## config.mk

```make
export PLATFORM = ihp-sg13g2
export DESIGN_NAME = iq_capture_scheduler
export DESIGN_NICKNAME = d
export VERILOG_FILES = /design/src/rtl/iq_capture_scheduler.sv
export SDC_FILE = /design/constraint.sdc
export NUM_CORES = 1
export LEC_CHECK = 0
export CORE_UTILIZATION = 50
export DETAILED_ROUTE_END_ITERATION = 8
export DONT_BUFFER_PORTS = 1
export GPL_ROUTABILITY_DRIVEN = 0
export PLACE_DENSITY = 0.73
export SLEW_MARGIN = 5
export SYNTH_ARGS = -nofsm -noshare
export SYNTH_HDL_FRONTEND = slang
export SYNTH_SLANG_ARGS = --single-unit
```

## constraint.sdc

```tcl
create_clock -name clk -period 1.45 [get_ports clk]
set_input_delay 0.0725 -clock clk [delete_from_list [all_inputs] [get_ports clk]]
set_output_delay 0.0725 -clock clk [all_outputs]
set_load 0.01 [all_outputs]
```

## src/rtl/iq_capture_scheduler.sv

```systemverilog
// iq_capture_scheduler
// Drives the write port of the ping-pong IQ BRAM. Decimated IQ strobes are
// turned into one-cycle writes into the active bank. The one-second marker
// closes the active bank and hands it to the PS as a frame.
// Bank select, sample address, transmit inhibit, sample-count saturation and
// the PS ready/ack handshake with overrun detection all live here.

module iq_capture_scheduler #(
    parameter int ADDR_WIDTH  = 16,
    parameter int MAX_SAMPLES = 40960
) (
    input  logic                  clk,
    input  logic                  rst,
    input  logic                  cic_40_pulse,
    input  logic                  one_sec_pulse,
    input  logic                  tx_high,
    input  logic                  frame_ack,
    output logic [ADDR_WIDTH:0]   bram_addr,
    output logic [3:0]            bram_we,
    output logic                  frame_ready,
    output logic                  frame_bank,
    output logic [ADDR_WIDTH:0]   frame_count,
    output logic                  frame_full,
    output logic                  overrun,
    output logic                  state_sync
);

    // The count has one more bit than the address, so a bank that is
    // completely full (MAX_SAMPLES == 2**ADDR_WIDTH) still fits in it.
    localparam logic [ADDR_WIDTH:0] C_MAX_COUNT = MAX_SAMPLES[ADDR_WIDTH:0];
    localparam logic [ADDR_WIDTH:0] C_CNT_ONE   = 1;

    typedef enum logic {
        ST_WAIT_SYNC = 1'b0,
        ST_CAPTURE   = 1'b1
    } state_t;

    // ------------------------------------------------------------------
    // Registers
    // ------------------------------------------------------------------
    state_t                  r_state;
    logic                    r_sec_d;
    logic                    r_bank;
    logic [ADDR_WIDTH:0]     r_count;
    logic                    r_full;
    logic [ADDR_WIDTH:0]     r_bram_addr;
    logic [3:0]              r_bram_we;
    logic                    r_frame_ready;
    logic                    r_frame_bank;
    logic [ADDR_WIDTH:0]     r_frame_count;
    logic                    r_frame_full;
    logic                    r_overrun;

    // ------------------------------------------------------------------
    // Combinational control
    // ------------------------------------------------------------------
    state_t                  w_state_next;
    logic                    w_sec_edge;
    logic                    w_sync_start;
    logic                    w_close;
    logic                    w_accept;
    logic                    w_drop;
    logic                    w_wr_bank;
    logic [ADDR_WIDTH-1:0]   w_wr_idx;

    assign w_sec_edge = one_sec_pulse & ~r_sec_d;

    // The marker history register runs even during reset so that a marker
    // already high when reset releases is not seen as a fresh edge.
    always_ff @(posedge clk) begin
        // NOTE: every clocked assignment is non-blocking so that all
        // registers update together from values sampled before the edge.
        r_sec_d <= one_sec_pulse;
    end

    // Next-state and per-cycle decisions: sync, frame close, write or drop.
    always_comb begin
        // NOTE: every signal gets a default before the case so that no path
        // leaves one unassigned, which would infer a latch.
        w_state_next = r_state;
        w_sync_start = 1'b0;
        w_close      = 1'b0;
        w_accept     = 1'b0;
        w_drop       = 1'b0;
        w_wr_bank    = r_bank;
        w_wr_idx     = r_count[ADDR_WIDTH-1:0];

        case (r_state)
            ST_WAIT_SYNC: begin
                // Strobes are ignored until the first marker edge aligns us.
                if (w_sec_edge) begin
                    w_state_next = ST_CAPTURE;
                    w_sync_start = 1'b1;
                end
            end
            ST_CAPTURE: begin
                if (w_sec_edge) begin
                    w_close = 1'b1;
                    // A strobe landing on the marker is sample 0 of the
                    // bank being opened.
                    if (cic_40_pulse) begin
                        w_accept  = 1'b1;
                        w_wr_bank = ~r_bank;
                        w_wr_idx  = '0;
                    end
                end else if (cic_40_pulse) begin
                    if (r_count < C_MAX_COUNT) begin
                        w_accept = 1'b1;
                    end else begin
                        w_drop = 1'b1;
                    end
                end
            end
            default: begin
                w_state_next = ST_WAIT_SYNC;
            end
        endcase
    end

    // State register.
    always_ff @(posedge clk) begin
        if (rst) begin
            r_state <= ST_WAIT_SYNC;
        end else begin
            r_state <= w_state_next;
        end
    end

    // Active-bank bookkeeping and the BRAM write port. A tx-inhibited strobe
    // still uses up an address so that sample timing within the second stays
    // aligned; only the byte enables are suppressed.
    always_ff @(posedge clk) begin
        if (rst) begin
            r_bank      <= 1'b0;
            r_count     <= '0;
            r_full      <= 1'b0;
            r_bram_addr <= '0;
            r_bram_we   <= 4'h0;
        end else begin
            r_bram_we <= 4'h0;

            if (w_sync_start) begin
                r_bank  <= 1'b0;
                r_count <= '0;
                r_full  <= 1'b0;
            end else if (w_close) begin
                r_bank  <= ~r_bank;
                r_count <= w_accept ? C_CNT_ONE : '0;
                r_full  <= 1'b0;
            end else if (w_accept) begin
                r_count <= r_count + C_CNT_ONE;
            end else if (w_drop) begin
                r_full <= 1'b1;
            end

            if (w_accept) begin
                r_bram_addr <= {w_wr_bank, w_wr_idx};
                r_bram_we   <= tx_high ? 4'h0 : 4'hF;
            end
        end
    end

    // Frame handoff to the PS. A close always publishes the finished bank;
    // if the previous frame was still unacknowledged it is overwritten and
    // the sticky overrun flag records the loss. An ack arriving with a close
    // counts as consuming the old frame, so no overrun is raised.
    always_ff @(posedge clk) begin
        if (rst) begin
            r_frame_ready <= 1'b0;
            r_frame_bank  <= 1'b0;
            r_frame_count <= '0;
            r_frame_full  <= 1'b0;
            r_overrun     <= 1'b0;
        end else if (w_close) begin
            r_frame_ready <= 1'b1;
            r_frame_bank  <= r_bank;
            r_frame_count <= r_count;
            r_frame_full  <= r_full;
            if (r_frame_ready && !frame_ack) begin
                r_overrun <= 1'b1;
            end
        end else if (r_frame_ready && frame_ack) begin
            r_frame_ready <= 1'b0;
        end
    end

    assign bram_addr   = r_bram_addr;
    assign bram_we     = r_bram_we;
    assign frame_ready = r_frame_ready;
    assign frame_bank  = r_frame_bank;
    assign frame_count = r_frame_count;
    assign frame_full  = r_frame_full;
    assign overrun     = r_overrun;
    assign state_sync  = (r_state == ST_CAPTURE);

endmodule

```

### After elaboration in Yosys (flattened, before gate mapping)

Index checks and enable logic that the tools add are counted.

| storage, ports and cells | value |
|---|---|
| register bits after elaboration | 63 |
| input port bits | 6 |
| output and inout port bits | 43 |
| word-level logic and storage cells | 53 |

| operators by class | value |
|---|---|
| add/subtract/negate cells | 1 |
| magnitude comparators | 1 |
| multiplexer cells | 25 |
| bitwise operators | 4 |
| reductions and logical operators | 10 |

Operators by type and width:

| cell | number |
|---|---|
| $mux 16 | 3 |
| $mux 17 | 2 |
| $mux 1 | 19 |
| $add 17x1->17 const B | 1 |
| $lt 17x16->1 const B | 1 |
| $mux 4 | 1 |
| $reduce_and 2->1 | 2 |
| $reduce_bool 2->1 | 2 |
| $reduce_or 2->1 | 2 |
| $not 1->1 | 3 |
| $reduce_or 3->1 | 1 |
| $logic_and 1x1->1 | 2 |
| $and 1x1->1 | 1 |
| $logic_not 1->1 | 1 |

### Longest topological paths before layout

Gate-level depths: netlist of run 1.

| logic depth | value |
|---|---|
| word-level depth | 7 |
| depth in mapped cells | 6 |
| mapped depth without buffers | 4 |

### Worst setup path before layout of run 1

No wires, ideal clock.

| timing | value |
|---|---|
| kind | register to register |
| start | register r_state, in the netlist state_sync |
| end | register r_count[8] |
| library setup time | 0.122 ns |
| arrival time | 0.964 ns |
| data required time | 1.328 ns |
| setup slack | 0.364 ns |
| stages on the path, launching flop included | 7 |
| path buffers | 2 |
| clock period less this slack | 1.086 ns |
| cells stage by stage | dfrbpq_1 -> and2_1 -> buf_2 -> nand4_1 -> buf_1 -> nor4_1 -> mux2_1 |

| on the way | value |
|---|---|
| cells in the longest elaborated chain, start to end | 2 |
| elaborated cells between the ends (all ways) | 6 |
| those cells by class | 4 x mux; 2 x reduce/logical |

Ends and longest elaborated chain:

| what | line | RTL |
|---|---|---|
| from (decl) | 41 | `state_t r_state;` |
| from (signal assigned) | 125 | `r_state <= w_state_next;` |
| $mux 1 | 88 | `case (r_state)` |
| $mux 17, or another cell as far along | 146 | `end else if (w_close) begin` |
| to (signal assigned) | 148 | `r_count <= w_accept ? C_CNT_ONE : '0;` |
| to (signal assigned) | 151 | `r_count <= r_count + C_CNT_ONE;` |
| to (decl) | 44 | `logic [ADDR_WIDTH:0] r_count;` |

Several ways; a longest one is shown, not always the timed one.
A chain may end at the register's enable or synchronous reset.

### Worst setup path after layout of run 1

| timing | value |
|---|---|
| start | register r_count[14] |
| end | register r_bram_we[2], in the netlist bram_we[2] |

| on the way | value |
|---|---|
| cells in the longest elaborated chain, start to end | 7 |

Ends and longest elaborated chain:

| what | line | RTL |
|---|---|---|
| $lt 17x16->1 | 107 | `if (r_count < C_MAX_COUNT) begin` |
| $mux 1 | 107 |  |
| $mux 1 | 106 | `end else if (cic_40_pulse) begin` |
| $mux 1 | 97 | `if (w_sec_edge) begin` |
| $mux 1 | 88 |  |
| $not 1->1 (no source line) | -- |  |
| $reduce_or 2->1 (no source line) | -- |  |
| to (signal assigned) | 158 | `r_bram_we <= tx_high ? 4'h0 : 4'hF;` |
| to (decl) | 47 | `logic [3:0] r_bram_we;` |

Every way passes these cells.

==> metrics.txt, run 1 <==
largest net degree at the start of global routing=42; min-delay worst type=primary input to flop; CTS clock-pin slew for the worst setup and hold paths=0.03 ns; Fmax achieved=753 MHz; PD cells=595 nW/um^2; Int Power=3.11 mW; Routed wire per std cell=24.2 um; Clock Tree Root=buf_4; final wirelength=9.62 mm; Yosys top cell by area=dfrbpq_1; vias=2291; I/O pin count=49; synthesized instance count=298; Worst Path Arrival=1.54 ns; Cell Count, Final, Fillers Out=398; Synth area leaders=dfrbpq_1 (57%), a21oi_1 (7.4%), nand2_1 (6.3%); crit-path cells=o21ai_1, a21oi_2, buf_2, nor4_1, dlygate4sd3_1; Seq cells post-synth=60; Die Ht=137 um; slowest CP cell=dlygate4sd3_1; total CTS buffers=17; hpwl dp=6.71 mm; Commonest cells post-synth=dfrbpq_1 (60), nand2_1 (45), a21oi_1 (42); DIE AREA=18600 um^2; Critical Path Source Type=flop; CTS tree=built; RSZ-0062 raised after global routing=no; 1st-iter DRT viols=135; Starting Density=52.0%; Filler Cell Count=507; clock latency on the worst-skew pair=0.33 ns; failing checks=fanout limit; All-Layer GR Usage=7.32%; initial antenna violation count=0; Via-to-Cell Ratio=5.76; synthesis warning total=1; status=finished, violations left; leak pwr=261 nW; Main synth FF type=dfrbpq_1; drt first pass iters=4; WP depth=5; cells on worst reg2reg path=5; syn avg cell area=17.3 um^2; Flop pwr share=61.3%; Post-Place Cells=358; Total Neg Setup Slack=0 ns; chip width=137 um; global-route wire length before repair=14.6 mm; clock power share=35.9%; max_cap viols=0; Final period util=91.6%; clk sink count=60; tap cells=0; final setup violation count=0; area grow syn2layout=20.0%; Synth top area share=57.1%; peak supply drop=5290 uV; WP buf/inv=2; routed length on Metal3=3.89 mm; largest fanout on the critical path=7; Core Footprint=9910 um^2; WL Metal2=5.26 mm; Logic pwr share=2.8%; H-tree Lvls=4; Sw Share=15.3%; Hold Path Depth=4; CP max stage delay=0.40 ns; Slew headroom=87.4%; CP Data Required Time=1.66 ns; share of cells above drive strength 1=5.53%; Crit Path Class=flop to flop; worst-margin pin slew=0.317 ns; Final min period=1.33 ns; Metal4 wire len=470 um; # nets final=402; hold_ws=0.0328 ns; Clock Skew=0.00386 ns; n_diodes=0; Final ANT Viol Nets=0; number of global-route vias before repair=2248; max-slew violation count=0; cell family with most CP delay=buffers and inverters; site row count=26; sw power=0.562 mW; CP Capture Type=flop; final hold violations=0; top-count cell post-synth=dfrbpq_1; Synth cell types=26; Remaining DRCs=0; Post-Syn Area=5150 um^2; Clock Path Buffers=2; I/O Buffers=0; Final Util=62.4%; grt total ovfl=0; max-fanout violation count=1; register area share after synthesis=57.1%
[power groups by stage]
stage | clock network (mW) | registers [mW] | logic, mW
after floorplan | 0 | 2.27 | 0.0654
after global placement | 0 | 2.27 | 0.0728
after detailed placement | 0 | 2.27 | 0.0738
after CTS | 1.34 | 2.25 | 0.0954
after global routing | 1.42 | 2.25 | 0.118
final | 1.32 | 2.25 | 0.104
[worst paths after layout]
kind | startpoint | to | slack, ns
worst min register to register | r_full | r_full | 0.29
worst min-delay path | one_sec_pulse | frame_bank | 0.03
worst max-delay path | r_count[14] | bram_we[2] | 0.12
worst max register to register | r_count[14] | bram_we[2] | 0.12
[per-stage QoR]
stage	worst slack (ns)	cell area [um^2]	power [mW]
final	0.121	6180	3.68
after global routing	0.0171	6180	3.79
after CTS	0.0864	6080	3.69
after detailed placement	0.123	5550	2.35
after global placement	0.189	5550	2.35
after floorplan	0.364	5580	2.34
[worst register-to-register path, stage delays in order (launching register included)]
cell and delay [ns]:
dfrbpq_1 0.22, o21ai_1 0.21, a21oi_2 0.12, buf_2 0.13, nor4_1 0.13, dlygate4sd3_1 0.40
[repair_timing]
item	4_1_cts	5_1_grt
gates resized for setup	0	2
hold endpoints to repair	44	0
endpoints found under the setup margin	0	2
setup buffers	0	5
hold buffers	7	0
[cell families (layout without fill, tap and decap cells)]
family	after synthesis	after routing	synth area share (%)
other cells	1	60	0.141
xor+xnor	1	1	0.282
mux	14	14	4.93
flops	60	60	57.1
compound gates	64	64	11.3
buf+inv	34	75	5.21
simple gates	124	124	21.0
[metal layers]
metal	track usage, %	share of wire, %	up-vias
Metal1	-	-	1213
Metal2	19.4	55	992
Metal3	10.6	40	86
Metal4	0.355	4.9	0
Metal5	0	0	-
[registers in the layout, summed over array words and instances (netlist names)]
register     flops
state_sync       1
r_count         17
r_sec_d          1
frame_ready      1
bram_addr       17
frame_bank       1
frame_full       1
overrun          1
frame_count     17
r_bank           1
bram_we          1
r_full           1
[area by class of cell]
cell class | count | area (um^2) | area share (%)
multi-input cells | 203 | 1940 | 31.4
flip-flops and latches | 60 | 2940 | 47.5
inverters | 6 | 32.7 | 0.528
clock inverters | 4 | 21.8 | 0.352
clock buffers | 17 | 392 | 6.34
tie cells | 60 | 435 | 7.04
repair buffers | 48 | 421 | 6.81
[placed cells by master, fill, tap and decap left out]
master / n
buf_4: 2
dfrbpq_1: 60
mux2_1: 14
buf_1: 39
and2_1: 13
nand4_1: 21
nor3_1: 8
and3_1: 2
buf_8: 16
nand3_1: 4
a21oi_2: 1
a21o_1: 1
nand3b_1: 2
or4_1: 1
nor4_1: 3
inv_1: 10
nor2b_1: 2
dlygate4sd3_1: 7
nor2_1: 18
nor2_2: 1
nand2_1: 45
xnor2_1: 1
and4_2: 1
a21oi_1: 41
o21ai_1: 21
nand2b_1: 3
tiehi: 60
buf_2: 1
Note: power is estimated with default switching activity, not from simulation.
==> run 2, diff against run 1 <==
Settings changed: ABC_AREA set to 1, SETUP_SLACK_MARGIN set to 0.02.
==> metrics.txt, run 2 <==
register area share after synthesis=61.9% (+4.9 points); worst-margin pin slew=0.232 ns (-0.0849 ns); most frequent cells in the layout=dfrbpq_1 (60), tiehi (60), inv_1 (48); Worst Path Arrival=1.51 ns (-0.03 ns); largest fanout on the critical path=6 (-1); share of cells above drive strength 1=7.86% (+2.3 points); clk sink count=60 (unchanged); Logic pwr share=3.0% (+0.2 points); Final period util=89.4% (-2.2 points); Clock Path Buffers=2 (unchanged); Metal4 wire len=306 um (-35%); Core Footprint=9160 um^2 (-7.5%); hold_ws=0.166 ns (+0.133 ns); Synth area leaders=dfrbpq_1 (62%), a21oi_1 (6.9%), inv_1 (5.0%); Critical Path End=r_count[12]; Yosys top cell by area=dfrbpq_1; leak pwr=242 nW (-7.0%); CTS clock-pin slew for the worst setup and hold paths=0.03 ns (about the same); site row count=25 (-3.8%); CTS tree=built; sw power=0.566 mW (+0.79%); Clock Skew=0.00464 ns (+0.000784 ns); 1st-iter DRT viols=154 (+14%); max_cap viols=0 (unchanged); peak supply drop=5930 uV (+12%); Commonest cells post-synth=dfrbpq_1 (60), inv_1 (44), a21oi_1 (36), nand2_1 (23), o21ai_1 (23); global-route wire length before repair=13.3 mm (-9.0%); final hold violations=0 (unchanged); Total Neg Setup Slack=0 ns (unchanged); reg2reg start=r_count[0]; Sw Share=15.2% (-0.12 points); synthesized instance count=275 (-7.7%); top routing layer used=Metal5; I/O pin count=49 (unchanged); Remaining DRCs=0 (unchanged); Die Ht=132 um (-3.0%); area grow syn2layout=20.7%; Seq cells post-synth=60 (unchanged); clock power share=34.7% (-1.2 points); Critical Path Source Type=flop; Final ANT Viol Nets=0 (unchanged); max-fanout violation count=1 (unchanged); Synth top area share=61.9% (+4.9 points); slowest CP cell=dfrbpq_1; Post-Syn Area=4750 um^2 (-7.9%); DIE AREA=17500 um^2 (-5.9%); I/O Buffers=0 (unchanged); final setup violation count=0 (unchanged); drt first pass iters=4 (unchanged); Final min period=1.30 ns (-0.0319 ns); CP Capture Type=flop; Via-to-Cell Ratio=5.54 (-3.7%); PD cells=652 nW/um^2 (+9.6%); min-delay worst type=primary input to flop; chip width=132 um (-3.0%); routed length on Metal3=3.87 mm (-0.57%); Routed wire per std cell=23.1 um (-4.4%); Main synth FF type=dfrbpq_1; clock latency on the worst-skew pair=0.33 ns (about the same); number of global-route vias before repair=2055 (-8.6%); Fmax achieved=771 MHz (+2.5%); vias=2045 (-11%); status=finished, violations left; cells on worst reg2reg path=8 (+3); All-Layer GR Usage=7.10% (-0.22 points); RSZ-0062 raised after global routing=no; syn avg cell area=17.3 um^2 (-0.15%); FF-to-FF setup slack=0.15 ns (+0.03 ns); Clock Tree Root=buf_4; n_diodes=0 (unchanged); setup bufs post-CTS=0 (unchanged); grt total ovfl=0 (unchanged); # nets final=373 (-7.2%); Starting Density=51.8% (-0.19 points); max-slew violation count=0 (unchanged); WL Metal2=4.34 mm (-17%); total CTS buffers=17 (unchanged); Slew headroom=90.7% (+3.4 points); CP max stage delay=0.25 ns (-0.15 ns); final wirelength=8.52 mm (-11%); CP Data Required Time=1.66 ns (about the same); Synth cell types=29 (+12%); worst flop-to-flop path endpoint=r_count[12]; synthesis warning total=1 (unchanged); initial antenna violation count=0 (unchanged); largest net degree at the start of global routing=17 (-60%); top-count cell post-synth=dfrbpq_1; crit-path cells=nand3_1, nor3_1, nand4_1, nor3_2, nand3_1, nand2_1, nand2_1, nor2b_1; failing checks=fanout limit; CP startpoint=r_count[0]; tap cells=0 (unchanged); H-tree Lvls=4 (unchanged); Crit Path Class=flop to flop; Flop pwr share=62.2% (+0.9 points); Int Power=3.17 mW (+1.7%); hpwl dp=6.55 mm (-2.4%)
==> run 2: timing repair <==
| item | 4_1_cts | 5_1_grt |
|---|---|---|
| endpoints found under the hold margin | 20 | 0 |
| hold buffers | 6 | 0 |
| setup endpoints to repair | 0 | 1 |
| gates resized for setup | 0 | 1 |
==> run 2: kinds of logic (layout without fill, tap and decap cells) <==
family | Yosys count | in the layout | share of synthesized area, %
AOI/OAI and AO/OA | 76 | 76 | 15.4
xor gates and xnor gates | 1 | 1 | 0.306
buffers and inverters | 64 | 99 | 8.83
DFF | 60 | 60 | 61.9
other | 1 | 60 | 0.153
and+or+nand+nor | 73 | 73 | 13.4
==> run 2: worst min-delay path by stage <==
stage / from / end / slack [ns] / depth (start not counted)
2_1_floorplan: one_sec_pulse / r_sec_d / 0.10 / 0
3_3_place_gp: one_sec_pulse / r_sec_d / 0.11 / 0
3_5_place_dp: one_sec_pulse / r_sec_d / 0.11 / 0
4_1_cts: one_sec_pulse / r_sec_d / 0.14 / 1
5_1_grt: one_sec_pulse / r_sec_d / 0.15 / 1
6_report: one_sec_pulse / r_sec_d / 0.17 / 1
==> run 2: layout make-up <==
class                   instances  area [um^2]
repair buffers                 31          292
clock buffers                  17          392
inverters                      47          265
multi-input cells             150         1380
fillers                       463         3430
tie cells                      60          435
clock inverters                 4         21.8
flip-flops and latches         60         2940
==> run 2: routing by layer <==
| layer | vias up | global-route usage, % |
|---|---|---|
| Metal4 | 2 | 0.538 |
| Metal1 | 1088 | - |
| Metal3 | 51 | 11.3 |
| Metal5 | - | 0 |
| Metal2 | 904 | 17.3 |
==> run 2: critical path: cells and delay by family, from the launching register on <==
kind          cells  cell delay, ns
flops             1            0.25
simple gates      8            0.93
==> run 2: power groups by stage <==
stage                     logic (mW)  registers [mW]  clock network, mW
after floorplan               0.0811            2.34                  0
after global placement        0.0956            2.35                  0
after detailed placement      0.0974            2.35                  0
after CTS                      0.110            2.33               1.32
after global routing           0.129            2.33               1.40
final                          0.114            2.32               1.30
==> run 2: through the flow <==
step                area (um^2)  std cells  power (mW)  util [%]  setup slack (ns)
floorplan                  5170        334        2.42         -             0.417
global placement           5210        341        2.44      56.8             0.273
detailed placement         5210        341        2.45      56.8             0.195
CTS                        5720        368        3.76      62.4             0.132
global route               5730        369        3.86      62.5            0.0524
finish                     5730        369        3.74      62.5             0.153
==> run 3, diff against run 2 <==
Settings changed: BUFFER_PORTS_ARGS set to -buffer_cell sg13g2_buf_2, DONT_BUFFER_PORTS 1 to unset, PLACE_DENSITY 0.73 to 0.8, REMOVE_ABC_BUFFERS set to 1.
==> metrics.txt, run 3 (synthesis results as in run 2) <==
final wirelength=8.75 mm (+2.7%); Total Neg Setup Slack=0 ns (unchanged); worst-margin pin slew=0.193 ns (-0.0393 ns); leak pwr=219 nW (-9.5%); Critical Path End=bram_we[2]; most frequent cells in the layout=dfrbpq_1 (60), tiehi (60), buf_2 (51); area grow syn2layout=29.5%; # nets final=421 (+13%); largest fanout on the critical path=6 (unchanged); final setup violation count=0 (unchanged); peak supply drop=7800 uV (+31%); 1st-iter DRT viols=154 (unchanged); I/O Buffers=48 (+48); Worst Path Arrival=1.51 ns (about the same); max-slew violation count=0 (unchanged); DIE AREA=17500 um^2 (unchanged); max-fanout violation count=1 (unchanged); largest net degree at the start of global routing=17 (unchanged); Final period util=89.3% (-0.098 points); Crit Path Class=flop to flop; Final ANT Viol Nets=0 (unchanged); site row count=25 (unchanged); Die Ht=132 um (unchanged); gr busiest metal=Metal2; PD cells=613 nW/um^2 (-6.0%); min-delay worst type=primary input to flop; CTS clock-pin slew for the worst setup and hold paths=0.03 ns (about the same); Clock Path Buffers=2 (unchanged); Post-Place Cells=388 (+14%); clock latency on the worst-skew pair=0.33 ns (about the same); RSZ-0062 raised after global routing=no; grt Metal3 use=10.8% (-0.57 points); Final min period=1.30 ns (-0.00141 ns); Clock Skew=0.00433 ns (-0.000305 ns); All-Layer GR Usage=7.35% (+0.25 points); Via-to-Cell Ratio=5.24 (-5.5%); max_cap viols=0 (unchanged); CP Capture Type=flop; cells on worst reg2reg path=7 (-1); H-tree Lvls=4 (unchanged); Slew headroom=92.3% (+1.6 points); worst flop-to-flop path endpoint=bram_we[2]; CP Data Required Time=1.66 ns (about the same); Starting Density=51.8% (unchanged); drt first pass iters=4 (unchanged); vias=2183 (+6.7%); Core Footprint=9160 um^2 (unchanged); Filler Cell Count=467 (+0.86%); n_diodes=0 (unchanged); CTS tree=built; WP buf/inv=3 (+3); tap cells=0 (unchanged); Metal4 Use GR=0% (-0.54 points); initial antenna violation count=0 (unchanged); total CTS buffers=17 (unchanged); hpwl dp=6.78 mm (+3.4%); Routed wire per std cell=21.0 um (-9.1%); CP startpoint=r_count[14]; FF-to-FF setup slack=0.15 ns (about the same); Sequential Area=2940 um^2 (unchanged); grt total ovfl=0 (unchanged); Remaining DRCs=0 (unchanged); grt Metal2 use=19.8% (+2.4 points); reg2reg start=r_count[14]; global-route wire length before repair=14.1 mm (+5.9%); crit-path cells=inv_1, a21oi_1, o21ai_1, nand2_2, buf_1, nor3_1, dlygate4sd3_1; Critical Path Source Type=flop; CP max stage delay=0.39 ns (+0.14 ns); share of cells above drive strength 1=18.2% (+10 points); failing checks=fanout limit; final hold violations=0 (unchanged); Fmax achieved=772 MHz (+0.11%); Clock Tree Root=buf_4; I/O pin count=49 (unchanged); status=finished, violations left; WP depth=7 (-1); slowest CP cell=dlygate4sd3_1; chip width=132 um (unchanged); footprint of the multi-input gates=1380 um^2 (unchanged); Cell Count, Final, Fillers Out=417 (+13%); clk sink count=60 (unchanged); number of global-route vias before repair=2247 (+9.3%); cell family with most CP delay=buffers and inverters
## run 3: cell count changes in the layout (fill, tap and decap cells not counted), sizes merged
cell / delta
dlygate4sd3: -1
buf: +49
## run 3: worst register-to-register path: cells and delay by family (launching register included)
family	cells	stage delay (ns)
flip-flops	1	0.18
AO/OA/AOI/OAI	2	0.22
AND/OR/NAND/NOR	2	0.19
buffers and inverters	3	0.59
## run 3: power by group
group / internal [mW] / switching (mW) / total, mW
Sequential: 2.30 / 0.0150 / 2.31
Clock: 0.837 / 0.462 / 1.30
Combinational: 0.0588 / 0.101 / 0.160
Total: 3.19 / 0.578 / 3.77
## run 3: repair_timing
action,in CTS,in global routing
endpoints found under the setup margin,0,3
hold buffers,5,0
setup buffers,0,3
hold endpoints to repair,5,0
resized for setup,0,1
## run 3: area by class of cell
class	instances	share of cell area, %
clock buffer	17	6.37
sequential	60	47.8
clock inverter	4	0.354
timing repair buffer	79	11.6
multi-input combinational	150	22.5
inverter	47	4.31
tie	60	7.08
## run 3: worst min-delay path by stage
stage	start	to	cells past startpoint
floorplan	one_sec_pulse	r_sec_d	0
global placement	one_sec_pulse	r_sec_d	1
detailed placement	one_sec_pulse	r_sec_d	1
CTS	cic_40_pulse	r_count[0]	5
global route	cic_40_pulse	r_count[0]	5
finish	cic_40_pulse	r_count[0]	5
## run 3: per-layer routing
metal / vias up / wire, um
Metal4: 0 / 163
Metal5: - / 0
Metal2: 960 / 5040
Metal3: 42 / 3550
Metal1: 1181 / -
## run 3: through the flow
| step | utilization (%) | worst slack, ns | cell area (um^2) | power, mW | hold slack (ns) |
|---|---|---|---|---|---|
| 4_1_cts | 66.8 | 0.0667 | 6120 | 3.79 | 0.0282 |
| 5_1_grt | 67.1 | 0.0541 | 6150 | 3.89 | 0.0311 |
| 3_3_place_gp | 61.4 | 0.171 | 5630 | 2.48 | 0.172 |
| 3_5_place_dp | 61.4 | 0.152 | 5630 | 2.48 | 0.174 |
| 2_1_floorplan | - | -0.124 | 5020 | 2.41 | 0.105 |
| 6_report | 67.1 | 0.155 | 6150 | 3.77 | 0.0484 |
